The PDK used here is ASAP7 with modified .lib files: the timing, capacitance and power values were changed, while the .lef, .gds and wire RC files are unchanged. All results below are for the modified .lib, and differ from what the original PDK gives.

==> config.mk <==
export PLATFORM = asap7
export DESIGN_NAME = tone_decoder_flat
export DESIGN_NICKNAME = d
export VERILOG_FILES = /design/src/rtl/tone_decoder_if.sv /design/src/rtl/tone_decoder.sv /design/src/flat_wrapper.sv
export SDC_FILE = /design/constraint.sdc
export NUM_CORES = 1
export LEC_CHECK = 0
export BUFFER_PORTS_ARGS = -buffer_cell BUFx4_ASAP7_75t_R
export CAP_MARGIN = 20
export CORE_MARGIN = 2
export CORE_UTILIZATION = 31
export CORNER = TC
export CTS_CLUSTER_DIAMETER = 25
export DETAILED_ROUTE_END_ITERATION = 10
export PLACE_DENSITY = 0.59
export SKIP_LAST_GASP = 1
export SLEW_MARGIN = 20
export SYNTH_ARGS = -nofsm -noshare
export SYNTH_HDL_FRONTEND = slang
export SYNTH_SLANG_ARGS = --single-unit
export TC_NLDM_LIB_FILES = /design/modified/asap7sc7p5t_AO_RVT_TT_nldm_211120.lib /design/modified/asap7sc7p5t_INVBUF_RVT_TT_nldm_220122.lib /design/modified/asap7sc7p5t_OA_RVT_TT_nldm_211120.lib /design/modified/asap7sc7p5t_SIMPLE_RVT_TT_nldm_211120.lib /design/modified/asap7sc7p5t_SEQ_RVT_TT_nldm_220123.lib
==> constraint.sdc <==
# times in ps, capacitances in fF
create_clock -name clk_50MHz -period 845 [get_ports clk_50MHz]
set_clock_uncertainty 5 [all_clocks]
set_input_delay 126.75 -clock clk_50MHz [delete_from_list [all_inputs] [get_ports clk_50MHz]]
set_output_delay 126.75 -clock clk_50MHz [all_outputs]
set_load 3 [all_outputs]
==> src/rtl/tone_decoder_if.sv <==
// Tone decoder signal bundle: square-wave input plus the decoded note, lock flag
// and the measured-period stream.
interface tone_decoder_if #(
  parameter int CNT_W = 18
);
  logic             tone_in;
  logic [1:0]       state;
  logic             tone_valid;
  logic [CNT_W-1:0] period;
  logic             period_stb;

  modport master (
    output tone_in,
    input  state, tone_valid, period, period_stb
  );

  modport slave (
    input  tone_in,
    output state, tone_valid, period, period_stb
  );
endinterface

==> src/rtl/tone_decoder.sv <==
// Measures the rising-edge period of a square wave and locks onto one of four note
// codes once MATCH_CNT consecutive periods fall in the same tolerance window.
module tone_decoder #(
  parameter int CLK_HZ    = 50_000_000,
  parameter int TOL       = 2000,
  parameter int MATCH_CNT = 4,
  parameter int TIMEOUT   = 250000,
  parameter int CNT_W     = 18
) (
  input  logic           clk_50MHz,
  input  logic           rst,
  tone_decoder_if.slave  bus
);

  localparam int RUN_W = $clog2(MATCH_CNT + 1);
  localparam logic [CNT_W-1:0] CNT_MAX   = '1;
  localparam logic [CNT_W-1:0] TIMEOUT_C = CNT_W'(TIMEOUT);
  localparam logic [RUN_W-1:0] RUN_MAX   = RUN_W'(MATCH_CNT);

  localparam logic [0:0] IDLE  = 1'b0;
  localparam logic [0:0] TRACK = 1'b1;

  function automatic int nominal(input int k);
    case (k)
      0:       return CLK_HZ / 261;
      1:       return CLK_HZ / 277;
      2:       return CLK_HZ / 493;
      default: return CLK_HZ / 523;
    endcase
  endfunction

  logic             s1_reg, s2_reg, s3_reg;
  logic             rise;
  logic [0:0]       fsm_reg;
  logic [CNT_W-1:0] cnt_reg;
  logic [CNT_W-1:0] period_reg;
  logic             stb_reg;
  logic [1:0]       state_reg;
  logic             valid_reg;
  logic [1:0]       cand_reg;
  logic [RUN_W-1:0] run_reg;
  logic [RUN_W-1:0] run_next;

  logic signed [31:0] meas;
  logic [3:0]         hit;
  logic               hit_any;
  logic [1:0]         hit_code;

  assign rise = s2_reg & ~s3_reg;
  assign meas = signed'(32'(cnt_reg));

  // One inclusive window comparator per note; the value under test is the running
  // count, which is exactly the period being latched on a rise.
  generate
    for (genvar gi = 0; gi < 4; gi++) begin : g_win
      localparam int LO = nominal(gi) - TOL;
      localparam int HI = nominal(gi) + TOL;
      assign hit[gi] = (meas >= LO) && (meas <= HI);
    end
  endgenerate

  always_comb begin
    hit_any  = |hit;
    hit_code = 2'd0;
    for (int k = 3; k >= 0; k--) begin
      if (hit[k]) hit_code = 2'(k);
    end
  end

  always_comb begin
    run_next = RUN_W'(1);
    if (hit_code == cand_reg) begin
      run_next = (run_reg >= RUN_MAX) ? RUN_MAX : run_reg + RUN_W'(1);
    end
  end

  always_ff @(posedge clk_50MHz) begin
    if (rst) begin
      s1_reg     <= 1'b0;
      s2_reg     <= 1'b0;
      s3_reg     <= 1'b0;
      fsm_reg    <= IDLE;
      cnt_reg    <= '0;
      period_reg <= '0;
      stb_reg    <= 1'b0;
      state_reg  <= 2'd0;
      valid_reg  <= 1'b0;
      cand_reg   <= 2'd0;
      run_reg    <= '0;
    end else begin
      s1_reg  <= bus.tone_in;
      s2_reg  <= s1_reg;
      s3_reg  <= s2_reg;
      stb_reg <= 1'b0;
      case (fsm_reg)
        IDLE: begin
          cnt_reg <= '0;
          if (rise) begin
            fsm_reg <= TRACK;
            cnt_reg <= CNT_W'(1);
          end
        end
        TRACK: begin
          // A rise wins over a timeout landing in the same cycle.
          if (rise) begin
            cnt_reg    <= CNT_W'(1);
            period_reg <= cnt_reg;
            stb_reg    <= 1'b1;
            if (!hit_any) begin
              run_reg   <= '0;
              valid_reg <= 1'b0;
            end else begin
              cand_reg <= hit_code;
              run_reg  <= run_next;
              if (run_next == RUN_MAX) begin
                state_reg <= hit_code;
                valid_reg <= 1'b1;
              end else if (hit_code != state_reg) begin
                valid_reg <= 1'b0;
              end
            end
          end else if (cnt_reg == TIMEOUT_C) begin
            fsm_reg   <= IDLE;
            cnt_reg   <= '0;
            valid_reg <= 1'b0;
            run_reg   <= '0;
          end else if (cnt_reg != CNT_MAX) begin
            cnt_reg <= cnt_reg + CNT_W'(1);
          end
        end
        default: fsm_reg <= IDLE;
      endcase
    end
  end

  assign bus.state      = state_reg;
  assign bus.tone_valid = valid_reg;
  assign bus.period     = period_reg;
  assign bus.period_stb = stb_reg;

endmodule

==> src/flat_wrapper.sv <==
// flat-port wrapper written by rule: the top's interface ports become plain ports
module tone_decoder_flat 
#(
  parameter int CLK_HZ    = 50_000_000,
  parameter int TOL       = 2000,
  parameter int MATCH_CNT = 4,
  parameter int TIMEOUT   = 250000,
  parameter int CNT_W     = 18
)
  (clk_50MHz, rst, bus_tone_in, bus_state, bus_tone_valid, bus_period, bus_period_stb);
  tone_decoder_if #(.CNT_W(CNT_W)) bus_i ();
  input  logic clk_50MHz;
  input  logic rst;
  input wire logic [$bits(bus_i.tone_in)-1:0] bus_tone_in;
  output wire logic [$bits(bus_i.state)-1:0] bus_state;
  output wire logic [$bits(bus_i.tone_valid)-1:0] bus_tone_valid;
  output wire logic [$bits(bus_i.period)-1:0] bus_period;
  output wire logic [$bits(bus_i.period_stb)-1:0] bus_period_stb;
  assign bus_i.tone_in = bus_tone_in;
  assign bus_state = bus_i.state;
  assign bus_tone_valid = bus_i.tone_valid;
  assign bus_period = bus_i.period;
  assign bus_period_stb = bus_i.period_stb;
  tone_decoder #(.CLK_HZ(CLK_HZ), .TOL(TOL), .MATCH_CNT(MATCH_CNT), .TIMEOUT(TIMEOUT), .CNT_W(CNT_W)) u_core (.clk_50MHz(clk_50MHz), .rst(rst), .bus(bus_i));
endmodule
==> asap7_excerpts/config.mk <==
# Excerpt of asap7/config.mk
# A value set with ?= is a default, which the design's own settings replace.
export DONT_USE_CELLS          = *x1p*_ASAP7* *xp*_ASAP7*
export DONT_USE_CELLS          += SDF* ICG*
export MIN_ROUTING_LAYER       ?= M2
export MIN_CLK_ROUTING_LAYER   ?= M4
export MAX_ROUTING_LAYER       ?= M7
==> asap7_excerpts/tech.lef <==
# Excerpt of asap7/lef/asap7_tech_1x_201209.lef
LAYER M1
  TYPE ROUTING ;
  DIRECTION VERTICAL ;
  PITCH 0.036 ;
  WIDTH 0.018 ;
END M1
LAYER M2
  TYPE ROUTING ;
  DIRECTION HORIZONTAL ;
  WIDTH 0.018 ;
  PITCH 0.045 0.036 ;
END M2
LAYER M3
  TYPE ROUTING ;
  DIRECTION VERTICAL ;
  PITCH 0.036 ;
  WIDTH 0.018 ;
END M3
LAYER M4
  TYPE ROUTING ;
  DIRECTION HORIZONTAL ;
  PITCH 0.048 ;
  WIDTH 0.024 ;
END M4
LAYER M5
  TYPE ROUTING ;
  DIRECTION VERTICAL ;
  PITCH 0.048 ;
  WIDTH 0.024 ;
END M5
LAYER M6
  TYPE ROUTING ;
  DIRECTION HORIZONTAL ;
  PITCH 0.064 ;
  WIDTH 0.032 ;
END M6
LAYER M7
  TYPE ROUTING ;
  DIRECTION VERTICAL ;
  PITCH 0.064 ;
  WIDTH 0.032 ;
  TYPE ROUTING ;
  DIRECTION VERTICAL ;
END M7
# Excerpt of asap7/lef/asap7sc7p5t_28_R_1x_220121a.lef
SITE asap7sc7p5t
  CLASS CORE ;
  SIZE 0.054 BY 0.270 ;
END asap7sc7p5t
==> asap7_excerpts/setRC.tcl <==
# Excerpt of asap7/setRC.tcl
# Resistance in kohm and capacitance in fF, per um of wire. Final timing uses extracted values instead.
set_layer_rc -layer M2 -resistance 4.62311E-02 -capacitance 1.84542E-01
set_layer_rc -layer M3 -resistance 3.63251E-02 -capacitance 1.53955E-01
set_layer_rc -layer M4 -resistance 2.03083E-02 -capacitance 1.89434E-01
set_layer_rc -layer M5 -resistance 1.93005E-02 -capacitance 1.71593E-01
set_layer_rc -layer M6 -resistance 1.18619E-02 -capacitance 1.76146E-01
set_layer_rc -layer M7 -resistance 1.25311E-02 -capacitance 1.47030E-01
set_wire_rc -signal -resistance 3.23151E-02 -capacitance 1.73323E-01
set_wire_rc -clock -resistance 5.13971E-02 -capacitance 1.44549E-01
==> asap7_excerpts/modified/cells.lib <==
/* Modified .lib (not the original ASAP7 values) */
/* Excerpt of the modified library that the flow read. Cells: for some kinds of gate, the type with
   the most instances after synthesis of run 1. Some cells of the worst setup path after synthesis
   of run 1 are included. Some of that path's arcs have their delay table, with only the index
   points near the path's slews and loads. Of an arc's conditions, only those that set its delay on
   the path are kept. Further tables are examples, with their first few index points only. All files
   have the units and conditions of the first. Other cells, attributes and tables are omitted. */
/* /design/modified/asap7sc7p5t_AO_RVT_TT_nldm_211120.lib (modified) */
library (asap7sc7p5t_AO_RVT_TT_nldm_211120) {
  delay_model : table_lookup;
  capacitive_load_unit (1,ff);
  leakage_power_unit : "1pW";
  time_unit : "1ps";
  voltage_unit : "1V";
  nom_voltage : 0.7;
  lu_table_template (delay_template_7x7_x1) {
    variable_1 : input_net_transition;
    variable_2 : total_output_net_capacitance;
  }
  cell (AO21x1_ASAP7_75t_R) {
    area : 0.08748;
    leakage_power () {
      value : 70.3731;
    }
    pin (Y) {
      direction : output;
      function : "(A1 * A2) + (B)";
      max_capacitance : 46.08;
    }
    pin (A1) {
      direction : input;
      capacitance : 0.533784;
    }
    pin (A2) {
      direction : input;
      capacitance : 0.547219;
    }
    pin (B) {
      direction : input;
      capacitance : 0.547908;
    }
  }
  cell (AO221x1_ASAP7_75t_R) {
    area : 0.1458;
    pin (Y) {
      direction : output;
      function : "(A1 * A2) + (B1 * B2) + (C)";
      max_capacitance : 46.08;
      timing () {
        related_pin : "C";
        timing_sense : positive_unate;
        timing_type : combinational;
        when : "(A1 * !A2 * B1 * !B2)";
        cell_fall (delay_template_7x7_x1) {
          index_1 ("10, 20");
          index_2 ("0.72, 1.44");
          values ( \
            "48.3076, 53.9937", \
            "52.1899, 57.9021" \
          );
        }
      }
    }
    pin (A1) {
      direction : input;
      capacitance : 0.453034;
    }
    pin (A2) {
      direction : input;
      capacitance : 0.420102;
    }
    pin (B1) {
      direction : input;
      capacitance : 0.497123;
    }
    pin (B2) {
      direction : input;
      capacitance : 0.465556;
    }
    pin (C) {
      direction : input;
      capacitance : 0.462392;
    }
  }
}
/* /design/modified/asap7sc7p5t_INVBUF_RVT_TT_nldm_220122.lib (modified) */
library (asap7sc7p5t_INVBUF_RVT_TT_nldm_211120) {
  lu_table_template (delay_template_7x7_x1) {
    variable_1 : input_net_transition;
    variable_2 : total_output_net_capacitance;
  }
  power_lut_template (power_template_7x7_x1) {
    variable_1 : input_transition_time;
    variable_2 : total_output_net_capacitance;
  }
  cell (BUFx2_ASAP7_75t_R) {
    area : 0.0729;
    leakage_power () {
      value : 135.062;
    }
    pin (Y) {
      direction : output;
      function : "A";
      max_capacitance : 92.16;
      internal_power () {
        related_pin : "A";
        rise_power (power_template_7x7_x1) {
          index_1 ("5, 10, 20");
          index_2 ("1.44, 2.88, 5.76");
          values ( \
            "0.29371, 0.307756, 0.320439", \
            "0.28755, 0.30043, 0.314793", \
            "0.274728, 0.28295, 0.292172" \
          );
        }
      }
    }
    pin (A) {
      direction : input;
      capacitance : 0.36331;
    }
  }
  cell (BUFx3_ASAP7_75t_R) {
    area : 0.08748;
    pin (Y) {
      direction : output;
      function : "A";
      max_capacitance : 92.16;
      timing () {
        related_pin : "A";
        timing_sense : positive_unate;
        timing_type : combinational;
        cell_rise (delay_template_7x7_x1) {
          index_1 ("10, 20, 40");
          index_2 ("1.44, 2.88");
          values ( \
            "21.8982, 24.964", \
            "26.1111, 29.1464", \
            "32.8027, 35.9283" \
          );
        }
      }
    }
    pin (A) {
      direction : input;
      capacitance : 0.428121;
    }
  }
  cell (INVx1_ASAP7_75t_R) {
    area : 0.04374;
    leakage_power () {
      value : 58.8326;
    }
    pin (Y) {
      direction : output;
      function : "!A";
      max_capacitance : 46.08;
      timing () {
        related_pin : "A";
        timing_sense : negative_unate;
        timing_type : combinational;
        cell_rise (delay_template_7x7_x1) {
          index_1 ("5, 10");
          index_2 ("0.72, 1.44");
          values ( \
            "9.87722, 14.073", \
            "12.4401, 16.6107" \
          );
        }
      }
    }
    pin (A) {
      direction : input;
      capacitance : 0.409152;
    }
  }
}
/* /design/modified/asap7sc7p5t_OA_RVT_TT_nldm_211120.lib (modified) */
library (asap7sc7p5t_OA_RVT_TT_nldm_211120) {
  lu_table_template (delay_template_7x7_x1) {
    variable_1 : input_net_transition;
    variable_2 : total_output_net_capacitance;
  }
  power_lut_template (power_template_7x7_x1) {
    variable_1 : input_transition_time;
    variable_2 : total_output_net_capacitance;
  }
  cell (OA211x2_ASAP7_75t_R) {
    area : 0.11664;
    leakage_power () {
      value : 177.46;
    }
    pin (Y) {
      direction : output;
      function : "(A1 * B * C) + (A2 * B * C)";
      max_capacitance : 92.16;
      timing () {
        related_pin : "B";
        timing_sense : positive_unate;
        timing_type : combinational;
        when : "(A1 * !A2 * C)";
        cell_rise (delay_template_7x7_x1) {
          index_1 ("20, 40");
          index_2 ("1.44, 2.88, 5.76");
          values ( \
            "40.0223, 45.4457, 54.5052", \
            "46.2105, 51.534, 60.645" \
          );
        }
      }
      internal_power () {
        related_pin : "C";
        when : "(!A1 * A2 * B)";
        rise_power (power_template_7x7_x1) {
          index_1 ("5, 10");
          index_2 ("1.44, 2.88, 5.76");
          values ( \
            "0.184276, 0.190328, 0.198062", \
            "0.182345, 0.188535, 0.1968" \
          );
        }
      }
    }
    pin (A1) {
      direction : input;
      capacitance : 0.439283;
    }
    pin (A2) {
      direction : input;
      capacitance : 0.465217;
    }
    pin (B) {
      direction : input;
      capacitance : 0.354431;
    }
    pin (C) {
      direction : input;
      capacitance : 0.364009;
    }
  }
}
/* /design/modified/asap7sc7p5t_SIMPLE_RVT_TT_nldm_211120.lib (modified) */
library (asap7sc7p5t_SIMPLE_RVT_TT_nldm_211120) {
  lu_table_template (delay_template_7x7_x1) {
    variable_1 : input_net_transition;
    variable_2 : total_output_net_capacitance;
  }
  cell (AND3x1_ASAP7_75t_R) {
    area : 0.08748;
    leakage_power () {
      value : 89.6764;
    }
    pin (Y) {
      direction : output;
      function : "(A * B * C)";
      max_capacitance : 46.08;
      timing () {
        related_pin : "A";
        timing_sense : positive_unate;
        timing_type : combinational;
        cell_rise (delay_template_7x7_x1) {
          index_1 ("5, 10, 20");
          index_2 ("0.72, 1.44, 2.88");
          values ( \
            "37.4545, 43.9224, 54.9837", \
            "39.6703, 46.2191, 57.1533", \
            "44.5713, 50.9318, 61.9738" \
          );
        }
      }
    }
    pin (A) {
      direction : input;
      capacitance : 0.454111;
    }
    pin (B) {
      direction : input;
      capacitance : 0.425822;
    }
    pin (C) {
      direction : input;
      capacitance : 0.425263;
    }
  }
  cell (NAND2x1_ASAP7_75t_R) {
    area : 0.08748;
    leakage_power () {
      value : 94.8849;
    }
    pin (Y) {
      direction : output;
      function : "(!A) + (!B)";
      max_capacitance : 46.08;
      timing () {
        related_pin : "B";
        timing_sense : negative_unate;
        timing_type : combinational;
        cell_rise (delay_template_7x7_x1) {
          index_1 ("5, 10, 20");
          index_2 ("0.72, 1.44");
          values ( \
            "11.0289, 15.0422", \
            "13.3122, 17.2509", \
            "17.434, 21.9817" \
          );
        }
      }
    }
    pin (A) {
      direction : input;
      capacitance : 0.881263;
    }
    pin (B) {
      direction : input;
      capacitance : 0.881395;
    }
  }
  cell (NOR2x1_ASAP7_75t_R) {
    area : 0.08748;
    leakage_power () {
      value : 80.4215;
    }
    pin (Y) {
      direction : output;
      function : "(!A * !B)";
      max_capacitance : 46.08;
      timing () {
        related_pin : "A";
        timing_sense : negative_unate;
        timing_type : combinational;
        cell_rise (delay_template_7x7_x1) {
          index_1 ("5, 10, 20");
          index_2 ("0.72, 1.44, 2.88");
          values ( \
            "11.6802, 15.211, 22.1669", \
            "13.5724, 17.1312, 24.1233", \
            "16.5768, 20.5368, 27.5664" \
          );
        }
      }
    }
    pin (A) {
      direction : input;
      capacitance : 1.02139;
    }
    pin (B) {
      direction : input;
      capacitance : 1.03752;
    }
  }
  cell (OR4x1_ASAP7_75t_R) {
    area : 0.10206;
    leakage_power () {
      value : 97.7096;
    }
    pin (Y) {
      direction : output;
      function : "(A) + (B) + (C) + (D)";
      max_capacitance : 46.08;
    }
    pin (A) {
      direction : input;
      capacitance : 0.506749;
    }
    pin (B) {
      direction : input;
      capacitance : 0.469077;
    }
    pin (C) {
      direction : input;
      capacitance : 0.46561;
    }
    pin (D) {
      direction : input;
      capacitance : 0.482147;
    }
  }
  cell (OR5x1_ASAP7_75t_R) {
    area : 0.11664;
    pin (Y) {
      direction : output;
      function : "(A) + (B) + (C) + (D) + (E)";
      max_capacitance : 46.08;
      timing () {
        related_pin : "E";
        timing_sense : positive_unate;
        timing_type : combinational;
        cell_fall (delay_template_7x7_x1) {
          index_1 ("5, 10, 20");
          index_2 ("0.72, 1.44, 2.88");
          values ( \
            "45.8825, 50.4857, 57.8021", \
            "46.9954, 51.5615, 58.9203", \
            "48.8989, 53.4703, 60.823" \
          );
        }
      }
    }
    pin (A) {
      direction : input;
      capacitance : 0.439162;
    }
    pin (B) {
      direction : input;
      capacitance : 0.399217;
    }
    pin (C) {
      direction : input;
      capacitance : 0.397805;
    }
    pin (D) {
      direction : input;
      capacitance : 0.398341;
    }
    pin (E) {
      direction : input;
      capacitance : 0.430052;
    }
  }
  cell (XNOR2x1_ASAP7_75t_R) {
    area : 0.17496;
    pin (Y) {
      direction : output;
      function : "(A * B) + (!A * !B)";
      max_capacitance : 46.08;
      timing () {
        related_pin : "B";
        timing_sense : positive_unate;
        timing_type : combinational;
        when : "A";
        cell_fall (delay_template_7x7_x1) {
          index_1 ("20, 40");
          index_2 ("0.72, 1.44");
          values ( \
            "30.6396, 33.9128", \
            "38.4693, 41.8029" \
          );
        }
      }
    }
    pin (A) {
      direction : input;
      capacitance : 1.32202;
    }
    pin (B) {
      direction : input;
      capacitance : 1.31922;
    }
  }
  cell (XNOR2x2_ASAP7_75t_R) {
    area : 0.16038;
    leakage_power () {
      value : 172.672;
    }
    pin (Y) {
      direction : output;
      function : "(A * B) + (!A * !B)";
      max_capacitance : 92.16;
    }
    pin (A) {
      direction : input;
      capacitance : 0.84621;
    }
    pin (B) {
      direction : input;
      capacitance : 0.818103;
    }
  }
}
/* /design/modified/asap7sc7p5t_SEQ_RVT_TT_nldm_220123.lib (modified) */
library (asap7sc7p5t_SEQ_RVT_TT_nldm_220123) {
  lu_table_template (delay_template_7x7) {
    variable_1 : input_net_transition;
    variable_2 : total_output_net_capacitance;
  }
  power_lut_template (passive_power_template_7x1) {
    variable_1 : input_transition_time;
  }
  cell (DFFHQNx1_ASAP7_75t_R) {
    area : 0.2916;
    leakage_power () {
      value : 271.09;
    }
    pin (QN) {
      direction : output;
      function : "IQN";
      max_capacitance : 46.08;
      timing () {
        related_pin : "CLK";
        timing_sense : non_unate;
        timing_type : rising_edge;
        cell_fall (delay_template_7x7) {
          index_1 ("5, 10, 20");
          index_2 ("1.44, 2.88");
          values ( \
            "87.0821, 101.385", \
            "90.0704, 104.375", \
            "95.6998, 110.001" \
          );
        }
      }
    }
    pin (CLK) {
      direction : input;
      capacitance : 0.417768;
      internal_power () {
        when : "(!D * !QN)";
        fall_power (passive_power_template_7x1) {
          index_1 ("5, 10");
          values ( \
            "0.550884, 0.547589" \
          );
        }
      }
    }
    pin (D) {
      direction : input;
      capacitance : 0.491763;
    }
    ff (IQN,IQNN) {
      clocked_on : "CLK";
      next_state : "!D";
    }
  }
}
# results with the modified .lib
Cells and area after synthesis of run 1, for the excerpt's cell types

Cells by type:

| cell             | count | area of all instances (sq um) |
|---|---|---|
| DFFHQNx1         | 49    | 14.288 |
| INVx1            | 44    | 1.925 |
| BUFx2            | 41    | 2.989 |
| NAND2x1          | 33    | 2.887 |
| OA211x2          | 26    | 3.033 |
| OR4x1            | 22    | 2.245 |
| AND3x1           | 18    | 1.575 |
| OR5x1            | 9     | 1.050 |
| AO21x1           | 9     | 0.787 |
| NOR2x1           | 7     | 0.612 |
| BUFx3            | 6     | 0.525 |
| XNOR2x2          | 5     | 0.802 |
| XNOR2x1          | 2     | 0.350 |
| AO221x1          | 2     | 0.292 |
| other types (22) | 87    | 9.739 |
| all cells        | 360   | 43.098 |

Cell delays on the worst setup path before layout of run 1

No wires, ideal clock.

Kind: register to register
Launch clock arrival: 0.0 ps

Arc by arc:

| cell     | timing arc | transitions  | input slew (ps) | fanout | load (fF) | arc delay (ps) |
|---|---|---|---|---|---|---|
| DFFHQNx1 | CLK to QN  | rise to fall | 0.0             | 5      | 2.45      | 94.1 |
| OA211x2  | B to Y     | fall to fall | 55.0            | 1      | 0.43      | 65.7 |
| OR5x1    | E to Y     | fall to fall | 16.4            | 2      | 0.76      | 48.5 |
| OA211x2  | B to Y     | fall to fall | 17.0            | 1      | 0.46      | 47.7 |
| AO221x1  | C to Y     | fall to fall | 16.0            | 2      | 1.11      | 53.7 |
| AO22x2   | B2 to Y    | fall to fall | 23.4            | 4      | 2.95      | 54.5 |
| XNOR2x1  | B to Y     | fall to fall | 26.5            | 3      | 1.40      | 36.3 |
| OR4x1    | B to Y     | fall to fall | 26.9            | 1      | 0.43      | 37.9 |
| BUFx3    | A to Y     | fall to fall | 12.4            | 6      | 4.33      | 29.9 |
| NAND2x1  | B to Y     | fall to rise | 18.5            | 1      | 0.35      | 14.5 |
| OA211x2  | B to Y     | rise to rise | 25.2            | 1      | 0.43      | 37.8 |
| BUFx3    | A to Y     | rise to rise | 13.7            | 1      | 0.49      | 21.5 |

Arrival time: 542.1 ps
Required time: 811.5 ps
Slack: 269.4 ps

# results with the modified .lib
==> qor.yml, run 1 <==
status: "completed"
crit_arrival_ps: 705
cts-buffers-inserted: 5
ys_top_cells_by_area: "DFFHQNx1, OA211x2, BUFx2"
netlist.area_leader.share_pct: 33.15
max_stage_delay_ps: 157
synth_seq_cells: 49
path_clk_slew_ps: 31
period_minus_slack_ps: 655.6
detail-route-antenna-nets: 0
tightest_slew_ps: 187.1
synth_common_cells: "DFFHQNx1, INVx1, BUFx2"
syn_area_um2: 43.10
cp_cell_sequence: "OA211x2, OR5x1, OA211x2, AO221x1, AO22x2, XNOR2x1, OR4x1, OAI21x1, AO22x2"
ctsHoldBuffers: 0
cp_slowest_cell: "DFFHQNx1"
globalplace.congestion: 0.5477
path_buf_inv: 0
dp_hpwl_um: 607
yosys_most_used_dff: "DFFHQNx1"
cts_root_buf: "BUFx4"
avgViaCountPerCell: 6.821
yosysWarnings: 1
drt_pre_antenna_iters: 3
cts_setup_buffers: 0
rrSetupSlack_ps: 189
final_core_util_pct: 33.45
maxSlewViolCount: 0
dieArea_um2: 249.3
grt_max_degree: 40
post-route-drc-count: 0
wl_per_cell_um: 1.876
p_int_uw: 115.5
ir_drop_uv: 978.5
placed_cells: 421
syn-mean-instance-area_um2: 0.1197
rsz0062_at_grt: "false"
yosysTopAreaCell: "DFFHQNx1"
routed_wl_um: 805
power.total_uw: 137.5
pwr-share-clk_pct: 48.0
r2r-end: "u_core.bus.tone_valid$_SDFFE_PP0P_"
finalSetupViolCount: 0
grt_pass1_vias: 2656
comb_power_share_pct: 3.6
cpLargestDelayFamily: "compound AO/OA/AOI/OAI gates"
fp-row-count: 43
synth.distinct_cells: 36
synth_most_common_cell: "DFFHQNx1"
worstRegToRegCells: 9
cts-resized-gates: 0
min_path_type: "input pin to flip-flop"
vias: 2926
core_area_um2: 136.0
criticalPathCategory: "flip-flop to flip-flop"
critPathLaunchType: "flip-flop"
syn-num-nets: 363
syn_inst: 360
cts.htree.levels: 2
hold_viol: 0
slew-limit-headroom_pct: 41.53
area_delta_synth_final_pct: 5.583
layout.cells.non_filler: 429
drive_gt1_share_pct: 30.61
switching_share_pct: 16.01
io_pins: 25
maxCapViolations: 0
hp-start: "rst"
hold_depth: 2
reg2reg_from: "u_core.cnt_reg[13]$_SDFFE_PP0P_"
n_fill_cell: 624
cts_sinks: 49
die_y_um: 15.79
drt-initial-drc-count: 110
p_leak_uw: 0.04860
p_sw_uw: 22.02
portBuffers: 24
required_ps: 895
grt_usage_pct: 3.930
grt_overflow: 0
max_freq_ghz: 1.525
ys_seq_area_share_pct: 33.15
hold_end: "u_core.s3_reg$_SDFF_PP0_"
synthArstFlopShare_pct: 0
endpoint_kind: "flip-flop"
antennaDiodeCount: 0
grt_pass1_wl_mm: 1.312
clk_path_buf_depth: 2
critPathMaxFanout: 13
final_nets: 345
initial_core_util_pct: 31.68
final.setup.tns_ps: 0
p_seq_share_pct: 48.4
fin_crit_sh_pct: 77.59
fp.dieW_um: 15.79
cts_tree: "built"
power.density_mw_per_mm2: 3022
clk_latency_ps: 73
## layout by cell type, fill, tap and decap left out, drive strengths merged, types with 2 or more instances in the layout
master	Yosys	routed
AO21	9	9
AO22	2	2
AOI21	2	2
XNOR2	7	7
INV	45	46
OR4	22	22
NAND2	33	33
OA21	13	13
AND4	5	5
BUF	53	35
OR3	13	13
AO221	2	2
OR5	9	9
DFFHQN	49	49
OAI21	10	10
AND5	7	7
OR2	7	7
AND3	19	19
OA211	26	26
NOR2	7	7
AND2	11	11
AOI211	2	2
## metrics by stage
step	setup WS [ps]	cell area, um2	hold slack (ps)
after floorplan	269.4	43.10	76.80
after global placement	200.9	44.31	77.33
after detailed placement	192.3	44.31	77.89
after CTS	191.8	45.50	62.41
after global routing	170.9	45.50	60.09
final	189.4	45.50	62.78
## per-layer routing
layer / GRT usage, % / vias up / share of wire (%) / routed length (um)
M1: - / 1189 / - / -
M5: 1.181 / 0 / 2.4 / 19
M3: 7.655 / 156 / 47 / 379
M6: 0 / 0 / 0 / 0
M4: 0.9679 / 13 / 8.3 / 67
M7: 0 / - / 0 / 0
M2: 9.272 / 1568 / 42 / 338
## worst max-delay path by stage
stage / start / endpoint / slack [ps] / cells past startpoint
final: u_core.cnt_reg[13]$_SDFFE_PP0P_ / u_core.bus.tone_valid$_SDFFE_PP0P_ / 189 / 9
after global routing: u_core.cnt_reg[13]$_SDFFE_PP0P_ / u_core.bus.state[0]$_SDFFE_PP0P_ / 171 / 9
after CTS: u_core.cnt_reg[13]$_SDFFE_PP0P_ / u_core.bus.tone_valid$_SDFFE_PP0P_ / 192 / 9
after detailed placement: u_core.cnt_reg[13]$_SDFFE_PP0P_ / u_core.bus.tone_valid$_SDFFE_PP0P_ / 192 / 9
after global placement: u_core.cnt_reg[13]$_SDFFE_PP0P_ / u_core.bus.tone_valid$_SDFFE_PP0P_ / 201 / 9
after floorplan: u_core.cnt_reg[12]$_SDFFE_PP0P_ / u_core.bus.state[1]$_SDFFE_PP0P_ / 269 / 11
## cells by family after synthesis
logic type | after synthesis | share of synthesized area (%)
AND/OR/NAND/NOR | 134 | 29.80
flip-flops | 49 | 33.15
buffers and inverters | 98 | 14.65
XOR/XNOR | 8 | 3.045
AO/OA/AOI/OAI | 71 | 19.35
## area by class of cell
type / count / area [um2] / share of cell area (%)
flip-flops and latches: 49 / 14.29 / 31.40
well taps: 86 / 2.508 / 5.511
multi-input cells: 213 / 22.50 / 49.44
inverters: 45 / 1.983 / 4.358
repair buffers: 28 / 3.033 / 6.665
clock inverters: 1 / 0.04374 / 0.09612
clock buffers: 7 / 1.152 / 2.531
## power by group through the flow
| stage | sequential, uW | clock [uW] | combinational (uW) |
|---|---|---|---|
| 6_report | 66.6 | 66.0 | 4.91 |
| 3_5_place_dp | 69.6 | 0 | 5.00 |
| 2_1_floorplan | 69.3 | 0 | 4.36 |
| 4_1_cts | 66.6 | 67.0 | 5.00 |
| 5_1_grt | 66.6 | 68.8 | 5.18 |
| 3_3_place_gp | 69.5 | 0 | 4.97 |
Note: power is estimated with default switching activity, not from simulation.
==> inputs of run 2 (changes only) <==
Clock period 845 ps to 655 ps, I/O delays scaled along.
# results with the modified .lib
==> qor.yml, run 2 (synthesized netlist as in run 1, its figures left out) <==
status: "completed"  # unchanged
io_pins: 25  # unchanged
drive_gt1_share_pct: 33.80  # was 30.61%
p_leak_uw: 0.05438  # was 0.04860 uW
cts_root_buf: "BUFx4"  # unchanged
vias: 3019  # was 2926
routed_wl_um: 809  # was 805 um
die_y_um: 15.79  # unchanged
avgViaCountPerCell: 6.800  # was 6.821
tightest_slew_ps: 157.0  # was 187.1 ps
critPathLaunchType: "flip-flop"  # unchanged
regArea_um2: 14.29  # unchanged
maxCapViolations: 0  # unchanged
worst_slack_ps: 36.62  # was 189.4 ps
endpoint_kind: "flip-flop"  # unchanged
detail-route-antenna-nets: 0  # unchanged
grt_pass1_vias: 2675  # was 2656
hold_end: "u_core.run_reg[2]$_SDFFE_PP0P_"  # was u_core.s3_reg$_SDFF_PP0_
n_fill_cell: 646  # was 624
cp_slowest_cell: "DFFHQNx1"  # unchanged
portBuffers: 24  # unchanged
pre_cts_slack_ps: 40.08  # was 192.3 ps
max_freq_ghz: 1.617  # was 1.525 GHz
path_clk_slew_ps: 34  # was 31 ps
fin_crit_sh_pct: 94.41  # was 77.59%
period_minus_slack_ps: 618.4  # was 655.6 ps
cts-resized-gates: 0  # unchanged
grt_pass1_wl_mm: 1.316  # was 1.312 mm
max_stage_delay_ps: 135  # was 157 ps
multi_input_area_um2: 22.50  # unchanged
drt_pre_antenna_iters: 4  # was 3
ctsHoldBuffers: 0  # unchanged
r2r-end: "u_core.bus.tone_valid$_SDFFE_PP0P_"  # unchanged
core_area_um2: 136.0  # unchanged
place_area_um2: 46.50  # was 44.31 um2
final.setup.tns_ps: 0  # unchanged
cts_tree: "built"  # unchanged
hold_depth: 2  # unchanged
slew-limit-headroom_pct: 50.94  # was 41.53%
fp-row-count: 43  # unchanged
final_nets: 360  # was 345
antennaDiodeCount: 0  # unchanged
clk_latency_ps: 72  # was 73 ps
final_common_cell: "DFFHQNx1"  # unchanged
rsz0062_at_grt: "false"  # unchanged
cp_cell_sequence: "OA211x2, OR5x1, OA211x2, AO221x1, AO22x2, XNOR2x1, OR4x1, OAI21x1, AO22x2"  # unchanged
post-route-drc-count: 0  # unchanged
required_ps: 707  # was 895 ps
cts_setup_buffers: 0  # unchanged
grt_overflow: 0  # unchanged
grt_usage_pct: 3.936  # was 3.930%
cts.htree.levels: 2  # unchanged
ir_drop_uv: 1350  # was 978.5 uV
path_buf_inv: 0  # unchanged
final_cell_mix: "DFFHQNx1, INVx1, NAND2x1, BUFx4, OA211x2"  # unchanged
crit_arrival_ps: 670  # was 705 ps
cpLargestDelayFamily: "compound AO/OA/AOI/OAI gates"  # unchanged
drt-initial-drc-count: 118  # was 110
fin_area_um2: 47.49  # was 45.50 um2
finalSetupViolCount: 0  # unchanged
grt_max_degree: 40  # unchanged
cts_sinks: 49  # unchanged
reg2reg_from: "u_core.cnt_reg[13]$_SDFFE_PP0P_"  # unchanged
criticalPathCategory: "flip-flop to flip-flop"  # unchanged
clk_path_buf_depth: 2  # unchanged
area_delta_synth_final_pct: 10.18  # was 5.583%
globalplace.congestion: 0.5761  # was 0.5477
dieArea_um2: 249.3  # unchanged
worstRegToRegCells: 9  # unchanged
power.density_mw_per_mm2: 3442  # was 3022 mW/mm2
whs_ps: 33.47  # was 62.78 ps
maxSlewViolCount: 0  # unchanged
hold_viol: 0  # unchanged
fp.dieW_um: 15.79  # unchanged
cp_num_cells: 9  # unchanged
dp_hpwl_um: 625.2  # was 607 um
critPathMaxFanout: 7  # was 13
min_path_type: "input pin to flip-flop"  # unchanged
initial_core_util_pct: 31.68  # unchanged
final_core_util_pct: 34.91  # was 33.45%
cts-buffers-inserted: 5  # unchanged
rrSetupSlack_ps: 37  # was 189 ps
wl_per_cell_um: 1.822  # was 1.876 um
hp-start: "rst"  # unchanged
-- run 2: cell types whose count changed in the layout (fill, tap and decap cells not counted) --
cell,delta
BUFx6f,+15
INVx1,-1
BUFx24,-1
INVx3,+1
BUFx10,+1
-- run 2: worst max path at each step --
stage,from,to,slack (ps)
2_1_floorplan,u_core.cnt_reg[12]$_SDFFE_PP0P_,u_core.bus.state[1]$_SDFFE_PP0P_,79
3_3_place_gp,u_core.cnt_reg[13]$_SDFFE_PP0P_,u_core.bus.tone_valid$_SDFFE_PP0P_,52
3_5_place_dp,u_core.cnt_reg[13]$_SDFFE_PP0P_,u_core.bus.tone_valid$_SDFFE_PP0P_,40
4_1_cts,u_core.cnt_reg[13]$_SDFFE_PP0P_,u_core.bus.tone_valid$_SDFFE_PP0P_,42
5_1_grt,u_core.cnt_reg[13]$_SDFFE_PP0P_,u_core.bus.tone_valid$_SDFFE_PP0P_,22
6_report,u_core.cnt_reg[13]$_SDFFE_PP0P_,u_core.bus.tone_valid$_SDFFE_PP0P_,37
-- run 2: layout make-up --
type / count / area share [%]
tap: 86 / 5.281
clock inverter: 1 / 0.1535
multi-input combinational: 213 / 47.37
timing repair buffer: 43 / 10.99
inverter: 45 / 4.176
sequential: 49 / 30.09
clock buffer: 7 / 1.934
-- run 2: through the flow --
step / instances / total power (uW)
after floorplan: 360 / 95.03
after global placement: 436 / 96.50
after global routing: 444 / 167.1
after detailed placement: 436 / 96.51
after CTS: 444 / 164.6
final: 444 / 163.4
-- run 2: power by group --
group / internal [uW] / switching (uW) / leakage [uW]
clock network: 45.8 / 25.0 / 0.00129
registers: 85.3 / 0.434 / 0.0127
logic: 3.92 / 2.85 / 0.0404
-- run 2: layer usage --
layer / global-route usage, % / vias up / wire length [um] / part of all wire (%)
M7: 0 / - / 0 / 0
M6: 0 / 0 / 0 / 0
M5: 1.214 / 0 / 22 / 2.7
M4: 0.8251 / 16 / 55 / 6.8
M3: 7.473 / 153 / 372 / 46
M2: 9.620 / 1631 / 358 / 44
M1: - / 1219 / - / -
==> inputs of run 3 (changes only) <==
Settings changed: RECOVER_POWER set to 50.
# results with the modified .lib
==> qor.yml, run 3 (synthesized netlist as in run 1, its figures left out) <==
status: "completed"  # unchanged
regArea_um2: 14.29  # unchanged
endpoint_kind: "flip-flop"  # unchanged
wl_m4_um: 56  # was 55 um
fin_crit_sh_pct: 94.63  # was 94.41%
wl_m3_um: 372  # unchanged
cts_setup_buffers: 0  # unchanged
fin_area_um2: 47.34  # was 47.49 um2
rsz0062_at_grt: "false"  # unchanged
multi_input_area_um2: 22.50  # unchanged
grt_pass1_vias: 2675  # unchanged
globalplace.congestion: 0.5761  # unchanged
core_area_um2: 136.0  # unchanged
drive_gt1_share_pct: 33.80  # unchanged
wl_m2_um: 358  # unchanged
drt-initial-drc-count: 118  # unchanged
grt_usage_pct: 3.936  # unchanged
critPathLaunchType: "flip-flop"  # unchanged
crit_arrival_ps: 670  # about the same
drt_pre_antenna_iters: 4  # unchanged
dieArea_um2: 249.3  # unchanged
power.total_uw: 163.2  # was 163.4 uW
avgViaCountPerCell: 6.777  # was 6.800
cts-buffers-inserted: 5  # unchanged
tightest_slew_ps: 186.4  # was 157.0 ps
place_area_um2: 46.50  # unchanged
fp.dieW_um: 15.79  # unchanged
maxCapViolations: 0  # unchanged
initial_core_util_pct: 31.68  # unchanged
cts.htree.levels: 2  # unchanged
clk_path_buf_depth: 2  # unchanged
maxSlewViolCount: 0  # unchanged
ir_drop_uv: 1348  # was 1350 uV
routed_wl_um: 809  # unchanged
grt_pass1_wl_mm: 1.316  # unchanged
fp-row-count: 43  # unchanged
period_minus_slack_ps: 619.8  # was 618.4 ps
hold_viol: 0  # unchanged
final_nets: 360  # unchanged
ctsHoldBuffers: 0  # unchanged
wl_per_cell_um: 1.822  # unchanged
grt_overflow: 0  # unchanged
cp_slowest_cell: "DFFHQNx1"  # unchanged
cts_root_buf: "BUFx4"  # unchanged
max_stage_delay_ps: 135  # about the same
criticalPathCategory: "flip-flop to flip-flop"  # unchanged
io_pins: 25  # unchanged
placed_cells: 436  # unchanged
dp_hpwl_um: 625.2  # unchanged
n_fill_cell: 648  # was 646
required_ps: 705  # was 707 ps
p_leak_uw: 0.05399  # was 0.05438 uW
vias: 3009  # was 3019
final.setup.tns_ps: 0  # unchanged
detail-route-antenna-nets: 0  # unchanged
min_path_type: "input pin to flip-flop"  # unchanged
layout.cells.non_filler: 444  # unchanged
path_clk_slew_ps: 34  # about the same
die_y_um: 15.79  # unchanged
cts-resized-gates: 0  # unchanged
portBuffers: 24  # unchanged
critPathMaxFanout: 7  # unchanged
final_cell_mix: "DFFHQNx1, INVx1, NAND2x1, BUFx4, OA211x2"  # unchanged
cts_sinks: 49  # unchanged
cts_tree: "built"  # unchanged
post-route-drc-count: 0  # unchanged
area_delta_synth_final_pct: 9.846  # was 10.18%
max_freq_ghz: 1.613  # was 1.617 GHz
final_core_util_pct: 34.80  # was 34.91%
antennaDiodeCount: 0  # unchanged
slew-limit-headroom_pct: 41.76  # was 50.94%
clk_latency_ps: 72  # about the same
finalSetupViolCount: 0  # unchanged
power.density_mw_per_mm2: 3447  # was 3442 mW/mm2
grt_max_degree: 40  # unchanged
final_common_cell: "DFFHQNx1"  # unchanged
cp_cell_sequence: "OA211x2, OR5x1, OA211x2, AO221x1, AO22x2, XNOR2x1, OR4x1, OAI21x1, AO22x2"  # unchanged
-- run 3: cell count changes in the layout (fill, tap and decap cells not counted) --
| cell | previous run | this run |
|---|---|---|
| BUFx6f | 19 | 17 |
| BUFx2 | 0 | 2 |
-- run 3: layout make-up --
type	instances	area share [%]
multi-input cells	213	47.52
well taps	86	5.297
repair buffers	43	10.72
flip-flops and latches	49	30.18
clock buffers	7	1.940
clock inverters	1	0.1540
inverters	45	4.188
-- run 3: through the flow --
stage	hold slack, ps	worst slack [ps]
2_1_floorplan	76.80	79.41
3_3_place_gp	77.32	51.61
3_5_place_dp	78.17	40.08
4_1_cts	33.67	42.25
5_1_grt	29.99	20.72
6_report	33.48	35.17
-- run 3: critical path, delay by kind of cell (launching register included) --
family                    cells  cell delay (ps)
AOI/OAI and AO/OA             6              311
xor gates and xnor gates      1               39
DFF                           1              135
and+or+nand+nor               2              111
-- run 3: report_power, final --
| group | internal, uW | switching, uW |
|---|---|---|
| logic | 3.71 | 2.84 |
| registers | 85.3 | 0.434 |
| clock network | 45.8 | 25.0 |
-- run 3: final timing paths --
path,start,end,slack (ps),cells after the start
max,u_core.cnt_reg[13]$_SDFFE_PP0P_,u_core.bus.tone_valid$_SDFFE_PP0P_,35,9
min,rst,u_core.run_reg[2]$_SDFFE_PP0P_,33,2
max reg2reg,u_core.cnt_reg[13]$_SDFFE_PP0P_,u_core.bus.tone_valid$_SDFFE_PP0P_,35,9
min reg2reg,u_core.s1_reg$_SDFF_PP0_,u_core.s2_reg$_SDFF_PP0_,77,1
-- run 3: routing by layer --
layer	global-route usage (%)	vias to the layer above	share of wire (%)
M7	0	-	0
M6	0	0	0
M5	1.214	0	2.7
M4	0.8251	16	6.9
M3	7.473	148	46
M2	9.620	1626	44
M1	-	1219	-
